**config.mk**
```make
export PLATFORM = asap7
export DESIGN_NAME = alu_group_sequencer
export DESIGN_NICKNAME = d
export VERILOG_FILES = /design/src/rtl/alu_group_sequencer.sv
export SDC_FILE = /design/constraint.sdc
export NUM_CORES = 1
export LEC_CHECK = 0
export BUFFER_PORTS_ARGS = -buffer_cell BUFx2_ASAP7_75t_R
export CAP_MARGIN = 20
export CORE_ASPECT_RATIO = 2
export CORE_MARGIN = 1
export CORE_UTILIZATION = 30
export CORNER = TC
export CTS_CLUSTER_SIZE = 40
export DETAILED_ROUTE_END_ITERATION = 6
export GPL_TIMING_DRIVEN = 1
export PLACE_DENSITY = 0.55
export SYNTH_ARGS = -nofsm -noshare
export SYNTH_HDL_FRONTEND = slang
export SYNTH_SLANG_ARGS = --single-unit
export TNS_END_PERCENT = 5
```
**constraint.sdc**
```tcl
# times in ps, capacitances in fF
create_clock -name CLK -period 310 [get_ports CLK]
set_input_delay 62 -clock CLK [delete_from_list [all_inputs] [get_ports CLK]]
set_output_delay 62 -clock CLK [all_outputs]
set_load 2 [all_outputs]
```
**src/rtl/alu_group_sequencer.sv**
```systemverilog
// Registered, phase-driven ALU-group sequencer: latches decoded control at DECODE, holds it to COMMIT,
// and iterates multi-cycle ALU ops while stalling the phase generator.
module alu_group_sequencer #(
    parameter int                     OPW        = 4,
    parameter int                     ITERW      = 4,
    parameter logic [(1<<OPW)-1:0]    MULTI_MASK = '0,
    parameter int                     ITER_DEF   = 1
) (
    input  logic           CLK,
    input  logic           RESET,
    input  logic [13:0]    INSTRUCTION,
    input  logic           GROUP_VALID,
    input  logic           DECODE,
    input  logic           EXECUTE,
    input  logic           COMMIT,
    output logic [3:0]     REG_SEQX,
    output logic [1:0]     REGA_ADDRX,
    output logic [2:0]     REGB_ADDRX,
    output logic [OPW-1:0] ALU_OPX,
    output logic           CCL_LD,
    output logic [2:0]     ALUA_SRCX,
    output logic [2:0]     ALUB_SRCX,
    output logic           ALU_STEP,
    output logic           STALL,
    output logic           DONE
);

    // Operation / mode encodings
    localparam logic [3:0] OP_MOV = 4'h1;
    localparam logic [3:0] OP_CMP = 4'h6;
    localparam logic [3:0] OP_BIT = 4'h7;

    localparam logic [1:0] MODE_ALU_REG_REG = 2'd0;
    localparam logic [1:0] MODE_ALU_REG_U4  = 2'd1;
    localparam logic [1:0] MODE_ALU_REGA_U8 = 2'd2;
    localparam logic [1:0] MODE_ALU_REGA_S8 = 2'd3;

    localparam logic [3:0] REG_SEQX_NONE    = 4'd0;
    localparam logic [3:0] REG_SEQX_RDA_IMM = 4'd1;
    localparam logic [3:0] REG_SEQX_RDA_RDB = 4'd2;
    localparam logic [3:0] REG_SEQX_LDA_IMM = 4'd3;
    localparam logic [3:0] REG_SEQX_LDA_RDB = 4'd4;
    localparam logic [3:0] REG_SEQX_UPA_IMM = 4'd5;
    localparam logic [3:0] REG_SEQX_UPA_RDB = 4'd6;

    localparam logic [1:0] REGA_ADDRX_ARGA = 2'd0;
    localparam logic [1:0] REGA_ADDRX_RA   = 2'd1;
    localparam logic [2:0] REGB_ADDRX_ARGB = 3'd0;
    localparam logic [2:0] REGB_ADDRX_RB   = 3'd1;

    localparam logic [2:0] ALUA_SRCX_REG_A = 3'd0;
    localparam logic [2:0] ALUB_SRCX_REG_B = 3'd0;
    localparam logic [2:0] ALUB_SRCX_U4    = 3'd1;
    localparam logic [2:0] ALUB_SRCX_U8    = 3'd2;
    localparam logic [2:0] ALUB_SRCX_S8    = 3'd3;

    localparam int MAX_N = (1 << ITERW) - 1;

    typedef enum logic [1:0] {S_IDLE, S_ARMED, S_ITER, S_WAIT_C} state_t;

    state_t           state_q, state_d;
    logic [ITERW-1:0] cnt_q, cnt_d, n_load;
    logic             ccl_q;
    logic             accept, release_ctl, step, stall, final_step, done_d;

    logic [OPW-1:0]   op;
    logic [1:0]       mode;
    logic             is_imm, multi;
    logic [3:0]       dec_seq;
    logic [1:0]       dec_rega;
    logic [2:0]       dec_regb, dec_alub;
    int               n_int;
    logic             unused_ok;

    assign op        = INSTRUCTION[13 -: OPW];
    assign mode      = INSTRUCTION[9:8];
    assign is_imm    = (mode != MODE_ALU_REG_REG);
    assign multi     = MULTI_MASK[op];
    assign unused_ok = ^INSTRUCTION[7:4];

    // Decode of the instruction presented at DECODE; captured into the control registers on accept
    always_comb begin
        dec_seq  = is_imm ? REG_SEQX_UPA_IMM : REG_SEQX_UPA_RDB;
        dec_rega = REGA_ADDRX_ARGA;
        dec_regb = REGB_ADDRX_ARGB;
        dec_alub = ALUB_SRCX_REG_B;
        if (op == OPW'(OP_CMP) || op == OPW'(OP_BIT))
            dec_seq = is_imm ? REG_SEQX_RDA_IMM : REG_SEQX_RDA_RDB;
        else if (op == OPW'(OP_MOV))
            dec_seq = is_imm ? REG_SEQX_LDA_IMM : REG_SEQX_LDA_RDB;
        case (mode)
            MODE_ALU_REG_U4:  dec_alub = ALUB_SRCX_U4;
            MODE_ALU_REGA_U8: begin
                dec_rega = REGA_ADDRX_RA;
                dec_alub = ALUB_SRCX_U8;
            end
            MODE_ALU_REGA_S8: begin
                dec_rega = REGA_ADDRX_RA;
                dec_regb = REGB_ADDRX_RB;
                dec_alub = ALUB_SRCX_S8;
            end
            default: dec_alub = ALUB_SRCX_REG_B;
        endcase
    end

    // Iteration count, clamped to [1, MAX_N]
    always_comb begin
        n_int = 1;
        if (multi) begin
            if (mode == MODE_ALU_REG_U4)
                n_int = (INSTRUCTION[3:0] == 4'd0) ? 1 : int'(INSTRUCTION[3:0]);
            else
                n_int = ITER_DEF;
        end
        if (n_int < 1)     n_int = 1;
        if (n_int > MAX_N) n_int = MAX_N;
        n_load = n_int[ITERW-1:0];
    end

    always_comb begin
        state_d     = state_q;
        cnt_d       = cnt_q;
        accept      = 1'b0;
        release_ctl = 1'b0;
        step        = 1'b0;
        stall       = 1'b0;
        final_step  = 1'b0;
        done_d      = 1'b0;
        case (state_q)
            S_IDLE: begin
                if (DECODE && GROUP_VALID) begin
                    accept  = 1'b1;
                    cnt_d   = n_load;
                    state_d = S_ARMED;
                end
            end
            S_ARMED: begin
                if (EXECUTE) begin
                    step = 1'b1;
                    if (cnt_q <= ITERW'(1)) begin
                        final_step = 1'b1;
                        state_d    = S_WAIT_C;
                    end else begin
                        stall   = 1'b1;
                        cnt_d   = cnt_q - ITERW'(1);
                        state_d = S_ITER;
                    end
                end
            end
            S_ITER: begin
                // Iterations run on their own; EXECUTE is frozen by STALL
                step  = 1'b1;
                cnt_d = cnt_q - ITERW'(1);
                if (cnt_q <= ITERW'(1)) begin
                    final_step = 1'b1;
                    state_d    = S_WAIT_C;
                end else begin
                    stall = 1'b1;
                end
            end
            S_WAIT_C: begin
                if (COMMIT) begin
                    done_d = 1'b1;
                    if (DECODE && GROUP_VALID) begin
                        accept  = 1'b1;
                        cnt_d   = n_load;
                        state_d = S_ARMED;
                    end else begin
                        release_ctl = 1'b1;
                        state_d     = S_IDLE;
                    end
                end
            end
            default: state_d = S_IDLE;
        endcase
    end

    always_ff @(posedge CLK) begin
        if (RESET) begin
            state_q    <= S_IDLE;
            cnt_q      <= '0;
            ccl_q      <= 1'b0;
            DONE       <= 1'b0;
            REG_SEQX   <= REG_SEQX_NONE;
            REGA_ADDRX <= REGA_ADDRX_ARGA;
            REGB_ADDRX <= REGB_ADDRX_ARGB;
            ALU_OPX    <= '0;
            ALUA_SRCX  <= ALUA_SRCX_REG_A;
            ALUB_SRCX  <= ALUB_SRCX_REG_B;
        end else begin
            state_q <= state_d;
            cnt_q   <= cnt_d;
            DONE    <= done_d;
            if (accept) begin
                ccl_q      <= (op != OPW'(OP_MOV));
                REG_SEQX   <= dec_seq;
                REGA_ADDRX <= dec_rega;
                REGB_ADDRX <= dec_regb;
                ALU_OPX    <= op;
                ALUA_SRCX  <= ALUA_SRCX_REG_A;
                ALUB_SRCX  <= dec_alub;
            end else if (release_ctl) begin
                ccl_q      <= 1'b0;
                REG_SEQX   <= REG_SEQX_NONE;
                REGA_ADDRX <= REGA_ADDRX_ARGA;
                REGB_ADDRX <= REGB_ADDRX_ARGB;
                ALU_OPX    <= '0;
                ALUA_SRCX  <= ALUA_SRCX_REG_A;
                ALUB_SRCX  <= ALUB_SRCX_REG_B;
            end
        end
    end

    assign ALU_STEP = step;
    assign STALL    = stall;
    assign CCL_LD   = ccl_q & step & final_step;

endmodule

```
== After elaboration in Yosys (flattened, before gate mapping) ==
Memories as Yosys holds them, arrays and structs flattened.
Cells that the tools add are included.
Operators by class
  bitwise logic cells: 3
  shifts and indexed selects: 0
  equality and inequality tests: 15
  multiply operators: 0
  divide/modulo/power cells: 0
  $add $sub $neg: 1
  reductions and logical operators: 10
  order comparisons: 4
  muxes and demuxes: 51
Operators by type and width (number)
  2-to-1 mux 4 bit: 12
  > comparator 32 x 5 -> 1 bit (second input constant): 1
  less-than comparator 32 x 2 -> 1 bit (second input constant): 1
  2-to-1 mux 1 bit: 18
  2-to-1 mux 3 bit: 6
  2-to-1 mux 2 bit: 8
  one-hot mux 4 bit (4 select lines): 1
  != test 2 bit (second input constant): 5
  equality test 2 bit (second input constant): 4
  equality test 4 x 3 -> 1 bit (second input constant): 2
  one-hot mux 1 bit (2 select lines): 4
  one-hot mux 2 bit (4 select lines): 1
  one-hot mux 2 bit (3 select lines): 1
  less-than comparator 4 x 5 -> 1 bit (second input constant): 1
  equality test 2 x 1 -> 1 bit (second input constant): 2
  equality test 4 x 1 -> 1 bit (second input constant): 1
  <= comparator 4 x 1 -> 1 bit (second input constant): 1
  logical NOT 4 bit: 1
  != test 4 x 1 -> 1 bit (second input constant): 1
  AND reduction 4 bit: 1
  nonzero test 2 bit: 2
  OR reduction 2 bit: 2
  subtractor 4 x 1 -> 4 bit (second input constant): 1
  AND reduction 3 bit: 1
  5 further kinds: 6
Storage, ports and cells
  input bits: 20
  logic and storage cells: 94
  register bits after elaboration: 24
  bits in latches: 0
  RAM bits: 0
  output and inout port bits: 23
  memories: 1
  memory bits (read-only): 16
Memory list
  (no name shown): words 16, bits a word 1, read ports 1, clocked after Yosys merged registers in 0, wr ports 0, line 78  | assign multi = MULTI_MASK[op];

== Longest topological paths before layout ==
Gate-level depths: netlist of the first run.
  word-level depth: 11
  mapped depth: 7
  gate-level depth less buffers: 5

== Worst setup path before layout of the first run ==
Ideal clock, no wire load.
  path kind: reg-to-output
  from: register state_q[0]
  to: output port CCL_LD
  cell stages (with the launch flop): 6
  buffers on the path: 1
  arrival time: 195.2 ps
  setup slack: 52.8 ps
  data required time: 248.0 ps
  cells stage by stage: DFFHQNx1 -> INVx1 -> AND3x1 -> OR2x2 -> BUFx2 -> AND3x1
On the way
  cells in the longest elaborated chain, start to end: 4
  elaborated cells between the ends (all ways): 6
  classes of those cells: eq/ne (2); mux (2); bitwise (2)
RTL lines
  from (decl): line 61  | state_t state_q, state_d;
  from (signal assigned): line 191  | state_q <= state_d;
  equality test 2 bit or equality test 2 x 1 -> 1 bit (tied branches): line 129  | case (state_q)
  one-hot mux 1 bit (2 select lines) *: line 129
  via ALU_STEP: line 23  | output logic ALU_STEP,
  bitwise AND 1 bit * (2 in series): line 216  | assign CCL_LD = ccl_q & step & final_step;
  to (decl): line 20  | output logic CCL_LD,
Mark *: on every way through the listed nets, which the timed path passes. The rest lies on a longest branch.

== Final worst setup path of the first run ==
  from: register state_q[1]
  to: output port CCL_LD
On the way
  cells in the longest elaborated chain, start to end: 4
  elaborated cells between the ends (all ways): 6
  classes of those cells: eq/ne (2); mux (2); bitwise (2)
RTL lines (line)
  equality test 2 bit or equality test 2 x 1 -> 1 bit (tied branches): 129
  one-hot mux 1 bit (2 select lines): 129
  bitwise AND 1 bit: 216
  bitwise AND 1 bit *: 216
Mark *: on every way between the ends. The rest lies on a longest branch, timed or not.

==> results of run 1 <==
==> repair_timing <==
| item | in CTS | in global routing |
|---|---|---|
| cloned | 0 | 0 |
| setup buffers | 1 | 1 |
| gates resized for setup | 2 | 0 |
| endpoints found under the setup margin | 2 | 2 |
==> registers in the layout, summed over array words and instances (netlist names) <==
register,count
ALUB_SRCX,1
ccl_q,1
DONE,1
cnt_q,4
REGA_ADDRX,1
state_q,2
REGB_ADDRX,1
ALU_OPX,4
REG_SEQX,3
==> critical path, delay by kind of cell (launching register included) <==
kind          cells  cell delay (ps)
flops             1               77
buf+inv           2               43
simple gates      3               69
==> cells in the final DEF, fill, tap and decap left out <==
cell type	netlist	routed
AO32x1	1	1
AOI21x1	5	5
OR5x1	1	1
OA211x2	1	1
AND2x2	15	15
XNOR2x2	1	1
INVx1	25	25
OA22x2	1	1
OR4x1	2	2
AND3x1	5	5
BUFx2	13	29
DFFHQNx1	18	16
OA21x2	8	8
OR3x1	1	1
AO21x1	2	2
NOR2x1	5	5
AO22x1	10	10
DFFHQNx2	0	2
BUFx3	0	2
OR3x2	1	1
TIELOx1	1	8
OAI21x1	2	2
NAND2x1	4	4
OR2x2	3	3
BUFx4f	0	1
XOR2x2	1	1
==> path summary, 6_finish.rpt <==
kind                                         endpoint  slack, ps  depth (start not counted)
worst max-delay path                           CCL_LD         13                          5
worst max register to register  cnt_q[3]$_SDFFE_PP0P_         47                          6
worst min-delay path            cnt_q[2]$_SDFFE_PP0P_         30                          2
worst min register to register  cnt_q[0]$_SDFFE_PP0P_         64                          1
==> final cells by class <==
cell class,count,area [um2],share of cell area
tie,8,0.3499,0.01906
tap,72,2.100,0.1144
clock buffer,4,0.3353,0.01827
timing repair buffer,28,2.070,0.1128
inverter,25,1.094,0.05957
multi-input combinational,69,7.130,0.3884
sequential,18,5.278,0.2875
==> layer usage <==
layer	part of all wire	global-route usage	up-vias
M6	0	0	0
M7	0	0	-
M4	0.071	0.01848	17
M1	-	-	440
M2	0.45	0.09466	491
M3	0.40	0.06379	39
M5	0.071	0.02446	0
==> metrics by stage <==
stage | cell area [um2] | setup WS, ps | hold WS [ps] | utilization
after global routing | 18.36 | 3.230 | 28.83 | 0.3886
after detailed placement | 17.82 | 46.51 | 64.71 | 0.3772
after global placement | 17.82 | 46.45 | 64.17 | 0.3772
after floorplan | 14.92 | 52.77 | 56.71 | -
final | 18.36 | 12.62 | 29.67 | 0.3886
after CTS | 18.27 | 4.181 | 29.00 | 0.3867
==> power groups by stage <==
stage / Clock (W) / Sequential (W) / Combinational [W]
after detailed placement: 0 / 0.000112 / 0.000133
after CTS: 0.0000391 / 0.000106 / 0.000139
final: 0.0000382 / 0.000105 / 0.000140
after global placement: 0 / 0.000111 / 0.000133
after global routing: 0.0000413 / 0.000106 / 0.000148
after floorplan: 0 / 0.000108 / 0.000122
==> cells by family after synthesis <==
kind of cell    after synthesis  synth area share
compound gates               30            0.2395
flops                        18            0.3593
simple gates                 37            0.2265
xor+xnor                      2           0.02196
other cells                   1          0.002994
buf+inv                      39            0.1497
==> summary.txt, run 1 <==
Synth
  • Synth top area cells: DFFHQNx1 (36%), AND2x2 (9.0%), AO22x1 (9.0%)
  • Post-synth top cells: INVx1 (25), DFFHQNx1 (18), AND2x2 (15)
  • Post-synth top area share: 0.3593
  • Main synth FF type: DFFHQNx1
  • Synthesized area per cell: 0.1150 um2
  • Sequential area share after synthesis: 0.3593
  • Post-synthesis cell count: 127
  • Synthesized flop and latch total: 18
  • Most common cell in the netlist: INVx1
  • Cell Area, Synth: 14.61 um2
  • Synth async-reset ratio: 0
  • Yosys synthesis warning count: 1
  • Largest area contributor in the netlist: DFFHQNx1
  • Cell variety after synth: 24

Floorplan
  • IO Pins: 43
  • Die Span Y: 11.87 um
  • Starting Density: 0.3093
  • Die Width: 6.934 um
  • Die ar.: 82.29 um2
  • Rows: 36
  • Core area: 47.24 um2

Placed design
  • Cells after DPL: 218
  • GP Congestion: 0.4969
  • Port bufs: 26
  • Dpl hpwl: 203.4 um

Timing
  • Worst slew margin: 0.7316
  • Slew Viols, Final: 0
  • Final hold vios: 0
  • Final setup violation count: 0
  • Peak Freq: 3.363 GHz
  • Slew at the pin closest to its max-slew limit: 85.88 ps
  • TNS Setup: 0 ps
  • Fin crit share: 0.9593
  • RSZ-0062 raised after global routing: false
  • Clk_skew: 3.390 ps
  • Final worst path period need: 297.4 ps

Hold path
  • Hold Crit Class: in -> reg
  • HP Start: RESET

Final layout
  • Layout area overhead: 25.65%
  • FILL cells: 269
  • Nets: 173
  • Layout Cells excl Fill: 224
  • ANT cells: 0
  • Share of cells above drive strength 1: 0.4276

Clocking
  • Clock latency on the worst-skew pair: 45 ps
  • Reg clk slew, reported paths: 33 ps
  • H-tree Lvls: 1
  • CTS tree: built
  • Hold buffers post-CTS: 0
  • CTS sink cnt: 18
  • Maximum root-to-sink buffer count: 2
  • CTS root buffer: BUFx2
  • Num CTS Buffers: 3

Critical path
  • Worst-path cell chain: INVx1 > AND2x2 > OR2x2 > AND3x1 > BUFx2
  • CP Capture Type: primary output
  • Critical Path Max Stage Delay: 77 ps
  • CP max stage cell: DFFHQNx2
  • Critical setup path kind: reg -> out
  • Worst R2R Start: state_q[0]$_SDFFE_PP0P_
  • Crit path max fanout: 6
  • CP Launch Point: state_q[1]$_SDFFE_PP0P_
  • Worst Setup Start Kind: register
  • CP required: 248 ps
  • Crit path DAT: 235 ps

Drt
  • Avg Vias per Cell: 4.406
  • Routed via count: 987
  • Drt pass-1 iters: 3
  • M2 wire length: 115 um
  • M3 WL: 102 um
  • DRT iter0 DRCs: 27
  • Post-DRT Antenna Nets: 0
  • Avg WL per Cell: 1.138 um
  • M4 WL: 18 um
  • Drt total wl: 255 um
  • DRC: 0

Pwr
  • Combinational power share: 0.493
  • Tot Pwr: 0.0002831 W
  • Sw Pwr: 0.0001044 W
  • Int Power: 0.0001787 W
  • Worst VDD drop: 3.861 mV
  • PD cells: 15420 nW/um2
  • Switching share of total power: 0.3688
  • Seq pwr share: 0.372
  • Clock share of power: 0.135
  • Leak: 15.08 nW

GRT
  • Grt ovf: 0
  • Total GRT Usage: 0.04044
  • Vias in the first global route: 969
  • Largest net degree at the start of global routing: 15
  • First-pass GRT wire length: 432 um

Run
  • Max Cap Viol: 0

Status
  • Status: finished, final reports clean
No activity file was read; power rests on OpenSTA's default activity.
==> run 2: changes to the inputs <==
clock period = 320 ps   (was 310 ps; I/O delays follow)
==> summary.txt, run 2 (synthesized netlist as in run 1, its figures left out) <==
Drt
  • DRC: 0 (unchanged)
  • Drt pass-1 iters: 2 (was 3)
  • Drt total wl: 257 um (was 255 um)
  • Avg WL per Cell: 1.152 um (was 1.138 um)
  • Avg Vias per Cell: 4.646 (was 4.406)
  • Routed via count: 1036 (was 987)
  • Post-DRT Antenna Nets: 0 (unchanged)
  • DRT iter0 DRCs: 10 (was 27)

GRT
  • Total GRT Usage: 0.04061 (was 0.04044)
  • Vias in the first global route: 995 (was 969)
  • Largest net degree at the start of global routing: 15 (unchanged)
  • Grt ovf: 0 (unchanged)
  • First-pass GRT wire length: 434 um (was 432 um)

Timing
  • Peak Freq: 3.257 GHz
  • Hold Slack: 30.47 ps (was 29.67 ps)
  • TNS Setup: 0 ps (unchanged)
  • Final setup violation count: 0 (unchanged)
  • Final hold vios: 0 (unchanged)
  • Clk_skew: 2.937 ps (was 3.390 ps)
  • Slew Viols, Final: 0 (unchanged)
  • Final worst path period need: 307.1 ps
  • Slew at the pin closest to its max-slew limit: 86.39 ps (was 85.88 ps)
  • Worst slew margin: 0.7300 (was 0.7316)
  • RSZ-0062 raised after global routing: false (unchanged)
  • Fin crit share: 0.9596

Critical path
  • Most common cell on crit path: AND3x1
  • Critical setup path kind: reg -> out (unchanged)
  • Critical Path Max Stage Delay: 72 ps (was 77 ps)
  • FF-to-FF setup slack: 51 ps (was 47 ps)
  • Worst Setup Start Kind: register (unchanged)
  • Crit-path leading delay family: simple AND/OR/NAND/NOR gates (was flip-flops)
  • Crit path max fanout: 4 (was 6)
  • Worst-path cell chain: INVx1 > AND3x1 > OR2x2 > AND3x1 > BUFx2 (was INVx1 > AND2x2 > OR2x2 > AND3x1 > BUFx2)
  • CP required: 256 ps (was 248 ps)
  • CP Capture Type: primary output (unchanged)
  • Crit path DAT: 243 ps (was 235 ps)
  • CP max stage cell: DFFHQNx2 (unchanged)
  • Buf+Inv Stages, Crit Path: 2 (unchanged)

Status
  • Status: finished, final reports clean (unchanged)

Floorplan
  • Core area: 47.24 um2 (unchanged)
  • Starting Density: 0.3093 (unchanged)
  • Rows: 36 (unchanged)
  • Die Width: 6.934 um (unchanged)
  • IO Pins: 43 (unchanged)
  • Die Span Y: 11.87 um (unchanged)
  • Die ar.: 82.29 um2 (unchanged)

Final layout
  • Nets: 172 (was 173)
  • Largest regs: ALU_OPX (4), cnt_q (4), REG_SEQX (3) (unchanged)
  • Area of the multi-input gates: 7.130 um2 (unchanged)
  • Reg area: 5.278 um2 (unchanged)
  • Share of cells above drive strength 1: 0.4238 (was 0.4276)
  • ANT cells: 0 (unchanged)
  • Most frequent cells in the layout: BUFx2 (29), INVx1 (25), DFFHQNx1 (16), AND2x2 (15), AO22x1 (10) (unchanged)
  • Post-route core utilization: 0.3867 (was 0.3886)
  • Commonest non-fill, non-tap cell in the layout: BUFx2 (unchanged)
  • FILL cells: 265 (was 269)
  • Layout area overhead: 25.05% (was 25.65%)

Clocking
  • H-tree Lvls: 1 (unchanged)
  • Num CTS Buffers: 3 (unchanged)
  • Hold buffers post-CTS: 0 (unchanged)
  • Maximum root-to-sink buffer count: 2 (unchanged)
  • CTS tree: built (unchanged)
  • CTS sink cnt: 18 (unchanged)
  • Reg clk slew, reported paths: 33 ps (about the same)
  • CTS root buffer: BUFx2 (unchanged)
  • Clock latency on the worst-skew pair: 46 ps (was 45 ps)

Run
  • Max Cap Viol: 0 (unchanged)

Pwr
  • PD cells: 14980 nW/um2 (was 15420 nW/um2)
  • Leak: 14.90 nW (was 15.08 nW)
  • Worst VDD drop: 5.137 mV (was 3.861 mV)

Placed design
  • Dpl hpwl: 202.5 um (was 203.4 um)
  • GP Congestion: 0.4976 (was 0.4969)
  • Port bufs: 26 (unchanged)

Hold path
  • Hold Crit Class: in -> reg (unchanged)
-- run 2: final cells by class --
class / instances / area share
Inverter: 25 / 0.05986
Tie cell: 8 / 0.01915
Timing Repair Buffer: 27 / 0.1085
Sequential cell: 18 / 0.2889
Tap cell: 72 / 0.1149
Multi-Input combinational cell: 69 / 0.3903
Clock buffer: 4 / 0.01836
-- run 2: per-layer routing --
| metal | global-route usage | wire length (um) | part of all wire |
|---|---|---|---|
| M7 | 0 | 0 | 0 |
| M6 | 0 | 0 | 0 |
| M5 | 0.02396 | 17 | 0.066 |
| M4 | 0.01199 | 17 | 0.066 |
| M3 | 0.06604 | 105 | 0.41 |
| M2 | 0.09910 | 117 | 0.46 |
-- run 2: path summary, 6_finish.rpt --
check                                from  cells past startpoint               endpoint
setup / recovery  state_q[0]$_SDFFE_PP0P_                      5                 CCL_LD
hold reg to reg     cnt_q[0]$_SDFFE_PP0P_                      1  cnt_q[0]$_SDFFE_PP0P_
hold / removal                      RESET                      2  cnt_q[2]$_SDFFE_PP0P_
setup reg to reg  state_q[0]$_SDFFE_PP0P_                      6  cnt_q[3]$_SDFFE_PP0P_
-- run 2: what timing repair did --
action	4_1_cts	5_1_grt
gates resized for setup	1	1
cloned	0	0
setup buffers	0	1
endpoints found under the setup margin	1	2
endpoints found under the hold margin	0	0
-- run 2: power by group --
part / leakage (nW) / internal, W / switching [W]
Clock: 0.341 / 0.0000154 / 0.0000221
Combinational: 10.5 / 0.0000655 / 0.0000671
Sequential: 4.11 / 0.0000911 / 0.0000126
-- run 2: per-stage QoR --
stage | power [W] | instances | setup slack (ps) | area [um2]
after CTS | 0.0002729 | 222 | 1.329 | 18.17
final | 0.0002737 | 223 | 12.92 | 18.27
after global routing | 0.0002849 | 223 | 4.836 | 18.27
after global placement | 0.0002368 | 218 | 56.32 | 17.82
after detailed placement | 0.0002369 | 218 | 56.35 | 17.82
after floorplan | 0.0002229 | 134 | 60.77 | 14.92
==> run 3: changes to the inputs <==
--- a/constraint.sdc
+++ b/constraint.sdc
@@ -4,2 +4,2 @@
 set_output_delay 64 -clock CLK [all_outputs]
-set_load 2 [all_outputs]
+set_load 10 [all_outputs]
==> summary.txt, run 3 (synthesized netlist as in run 1, its figures left out) <==
Final layout
  • Nets: 174 (was 172)
  • Layout area overhead: 26.25% (was 25.05%)
  • Share of cells above drive strength 1: 0.4248 (was 0.4238)
  • Reg area: 5.263 um2 (was 5.278 um2)
  • ANT cells: 0 (unchanged)
  • Largest regs: ALU_OPX (4), cnt_q (4), REG_SEQX (3) (unchanged)
  • Layout Cells excl Fill: 225 (was 223)
  • Commonest non-fill, non-tap cell in the layout: BUFx2 (unchanged)
  • Area of the multi-input gates: 7.130 um2 (unchanged)
  • FILL cells: 259 (was 265)
  • Most frequent cells in the layout: BUFx2 (28), INVx1 (25), DFFHQNx1 (17), AND2x2 (15), AO22x1 (10) (was BUFx2 (29), INVx1 (25), DFFHQNx1 (16), AND2x2 (15), AO22x1 (10))

Floorplan
  • Die Width: 6.934 um (unchanged)
  • IO Pins: 43 (unchanged)
  • Core area: 47.24 um2 (unchanged)
  • Rows: 36 (unchanged)
  • Die Span Y: 11.87 um (unchanged)
  • Die ar.: 82.29 um2 (unchanged)
  • Starting Density: 0.3093 (unchanged)

Critical path
  • CP Launch Point: state_q[0]$_SDFFE_PP0P_ (unchanged)
  • Worst flop-to-flop path endpoint: cnt_q[3]$_SDFFE_PP0P_ (unchanged)
  • Worst R2R Start: state_q[1]$_SDFFE_PP0P_ (was state_q[0]$_SDFFE_PP0P_)
  • Critical setup path kind: reg -> out (unchanged)
  • Crit path DAT: 242 ps (was 243 ps)
  • FF-to-FF setup slack: 54 ps (was 51 ps)
  • CP required: 256 ps (about the same)
  • CP endpoint: STALL (was CCL_LD)
  • Worst Setup Start Kind: register (unchanged)
  • CP Capture Type: primary output (unchanged)
  • Worst R2R Path Depth: 6 (unchanged)
  • Crit path max fanout: 3 (was 4)

Clocking
  • CTS tree: built (unchanged)
  • CTS root buffer: BUFx2 (unchanged)
  • Reg clk slew, reported paths: 32 ps (was 33 ps)
  • Maximum root-to-sink buffer count: 2 (unchanged)
  • CTS sink cnt: 18 (unchanged)
  • Clock latency on the worst-skew pair: 46 ps (about the same)
  • Num CTS Buffers: 3 (unchanged)
  • H-tree Lvls: 1 (unchanged)

Timing
  • Worst slew margin: 0.7333 (was 0.7300)
  • Peak Freq: 3.264 GHz (was 3.257 GHz)
  • Slew Viols, Final: 0 (unchanged)
  • RSZ-0062 raised after global routing: false (unchanged)
  • Clk_skew: 2.744 ps (was 2.937 ps)
  • Final worst path period need: 306.4 ps (was 307.1 ps)
  • TNS Setup: 0 ps (unchanged)
  • Slew at the pin closest to its max-slew limit: 85.35 ps (was 86.39 ps)
  • Final setup violation count: 0 (unchanged)
  • Final worst slack: 13.64 ps (was 12.92 ps)
  • Fin crit share: 0.9574 (was 0.9596)
  • Final hold vios: 0 (unchanged)

Drt
  • Post-DRT Antenna Nets: 0 (unchanged)
  • Routed via count: 1014 (was 1036)
  • Avg Vias per Cell: 4.507 (was 4.646)
  • M3 WL: 102 um (was 105 um)
  • Drt total wl: 255 um (was 257 um)
  • M2 wire length: 114 um (was 117 um)
  • DRT iter0 DRCs: 6 (was 10)
  • Avg WL per Cell: 1.133 um (was 1.152 um)
  • DRC: 0 (unchanged)
  • M4 WL: 20 um (was 17 um)
  • Drt pass-1 iters: 2 (unchanged)

GRT
  • First-pass GRT wire length: 432 um (was 434 um)
  • Largest net degree at the start of global routing: 15 (unchanged)
  • Total GRT Usage: 0.04120 (was 0.04061)
  • Vias in the first global route: 1000 (was 995)
  • Grt ovf: 0 (unchanged)

Placed design
  • Cells after DPL: 219 (was 218)
  • GP Congestion: 0.5077 (was 0.4976)
  • Pre-CTS setup slack: 47.68 ps (was 56.35 ps)
  • Port bufs: 26 (unchanged)
  • Dpl hpwl: 201.7 um (was 202.5 um)

Status
  • Status: finished, final reports clean (unchanged)

Hold path
  • Hold Crit Class: in -> reg (unchanged)
  • Hold Crit Depth: 2 (unchanged)

Pwr
  • Worst VDD drop: 5.211 mV (was 5.137 mV)
  • PD cells: 16440 nW/um2 (was 14980 nW/um2)
  • Leak: 15.26 nW (was 14.90 nW)

Run
  • Max Cap Viol: 0 (unchanged)
[run 3: cell types whose count changed in the layout (fill, tap and decap cells not counted), sizes merged]
cell and change:
BUF +2
[run 3: routing by layer]
layer,vias up,GRT usage,share of wire
M7,-,0,0
M6,0,0,0
M5,0,0.02701,0.071
M4,21,0.01748,0.078
M3,47,0.06904,0.40
M2,504,0.09087,0.45
M1,442,-,-
[run 3: timing repair]
action,in CTS,in global routing
gates resized for setup,1,1
hold buffers,0,0
pin swaps,0,0
setup buffers,2,0
setup endpoints to repair,2,1
[run 3: cell type report]
cell class / count / area share
clock buffer: 4 / 0.01818
inverter: 25 / 0.05929
multi-input combinational: 69 / 0.3866
sequential: 18 / 0.2854
tap: 72 / 0.1138
tie: 8 / 0.01897
timing repair buffer: 29 / 0.1178
[run 3: power breakdown]
part	internal (W)	leakage (nW)	switching [W]
registers	0.0000905	4.06	0.0000103
logic	0.0000681	10.9	0.0000973
clock network	0.0000154	0.341	0.0000216
total	0.000174	15.3	0.000129
[run 3: worst min-delay path by stage]
stage,from,end,slack [ps]
detailed placement,cnt_q[0]$_SDFFE_PP0P_,cnt_q[0]$_SDFFE_PP0P_,65
global route,RESET,cnt_q[2]$_SDFFE_PP0P_,31
finish,RESET,cnt_q[2]$_SDFFE_PP0P_,31
global placement,cnt_q[0]$_SDFFE_PP0P_,cnt_q[0]$_SDFFE_PP0P_,64
CTS,RESET,cnt_q[2]$_SDFFE_PP0P_,30
floorplan,RESET,cnt_q[2]$_SDFFE_PP0P_,59
[run 3: stage by stage]
stage	instance area, um2	util	power (W)	hold WS (ps)
after CTS	18.43	0.3901	0.0003050	30.13
after global placement	17.90	0.3790	0.0002663	64.00
after global routing	18.44	0.3904	0.0003157	30.59
after detailed placement	17.90	0.3790	0.0002670	64.80
final	18.44	0.3904	0.0003032	31.45
after floorplan	14.92	-	0.0002501	58.71
[run 3: critical path, stage by stage, from the launching register on]
cell      delay, ps
DFFHQNx1         60
INVx1            18
AND3x1           33
OR2x2            26
INVx1            10
NOR2x1           11
BUFx2            38
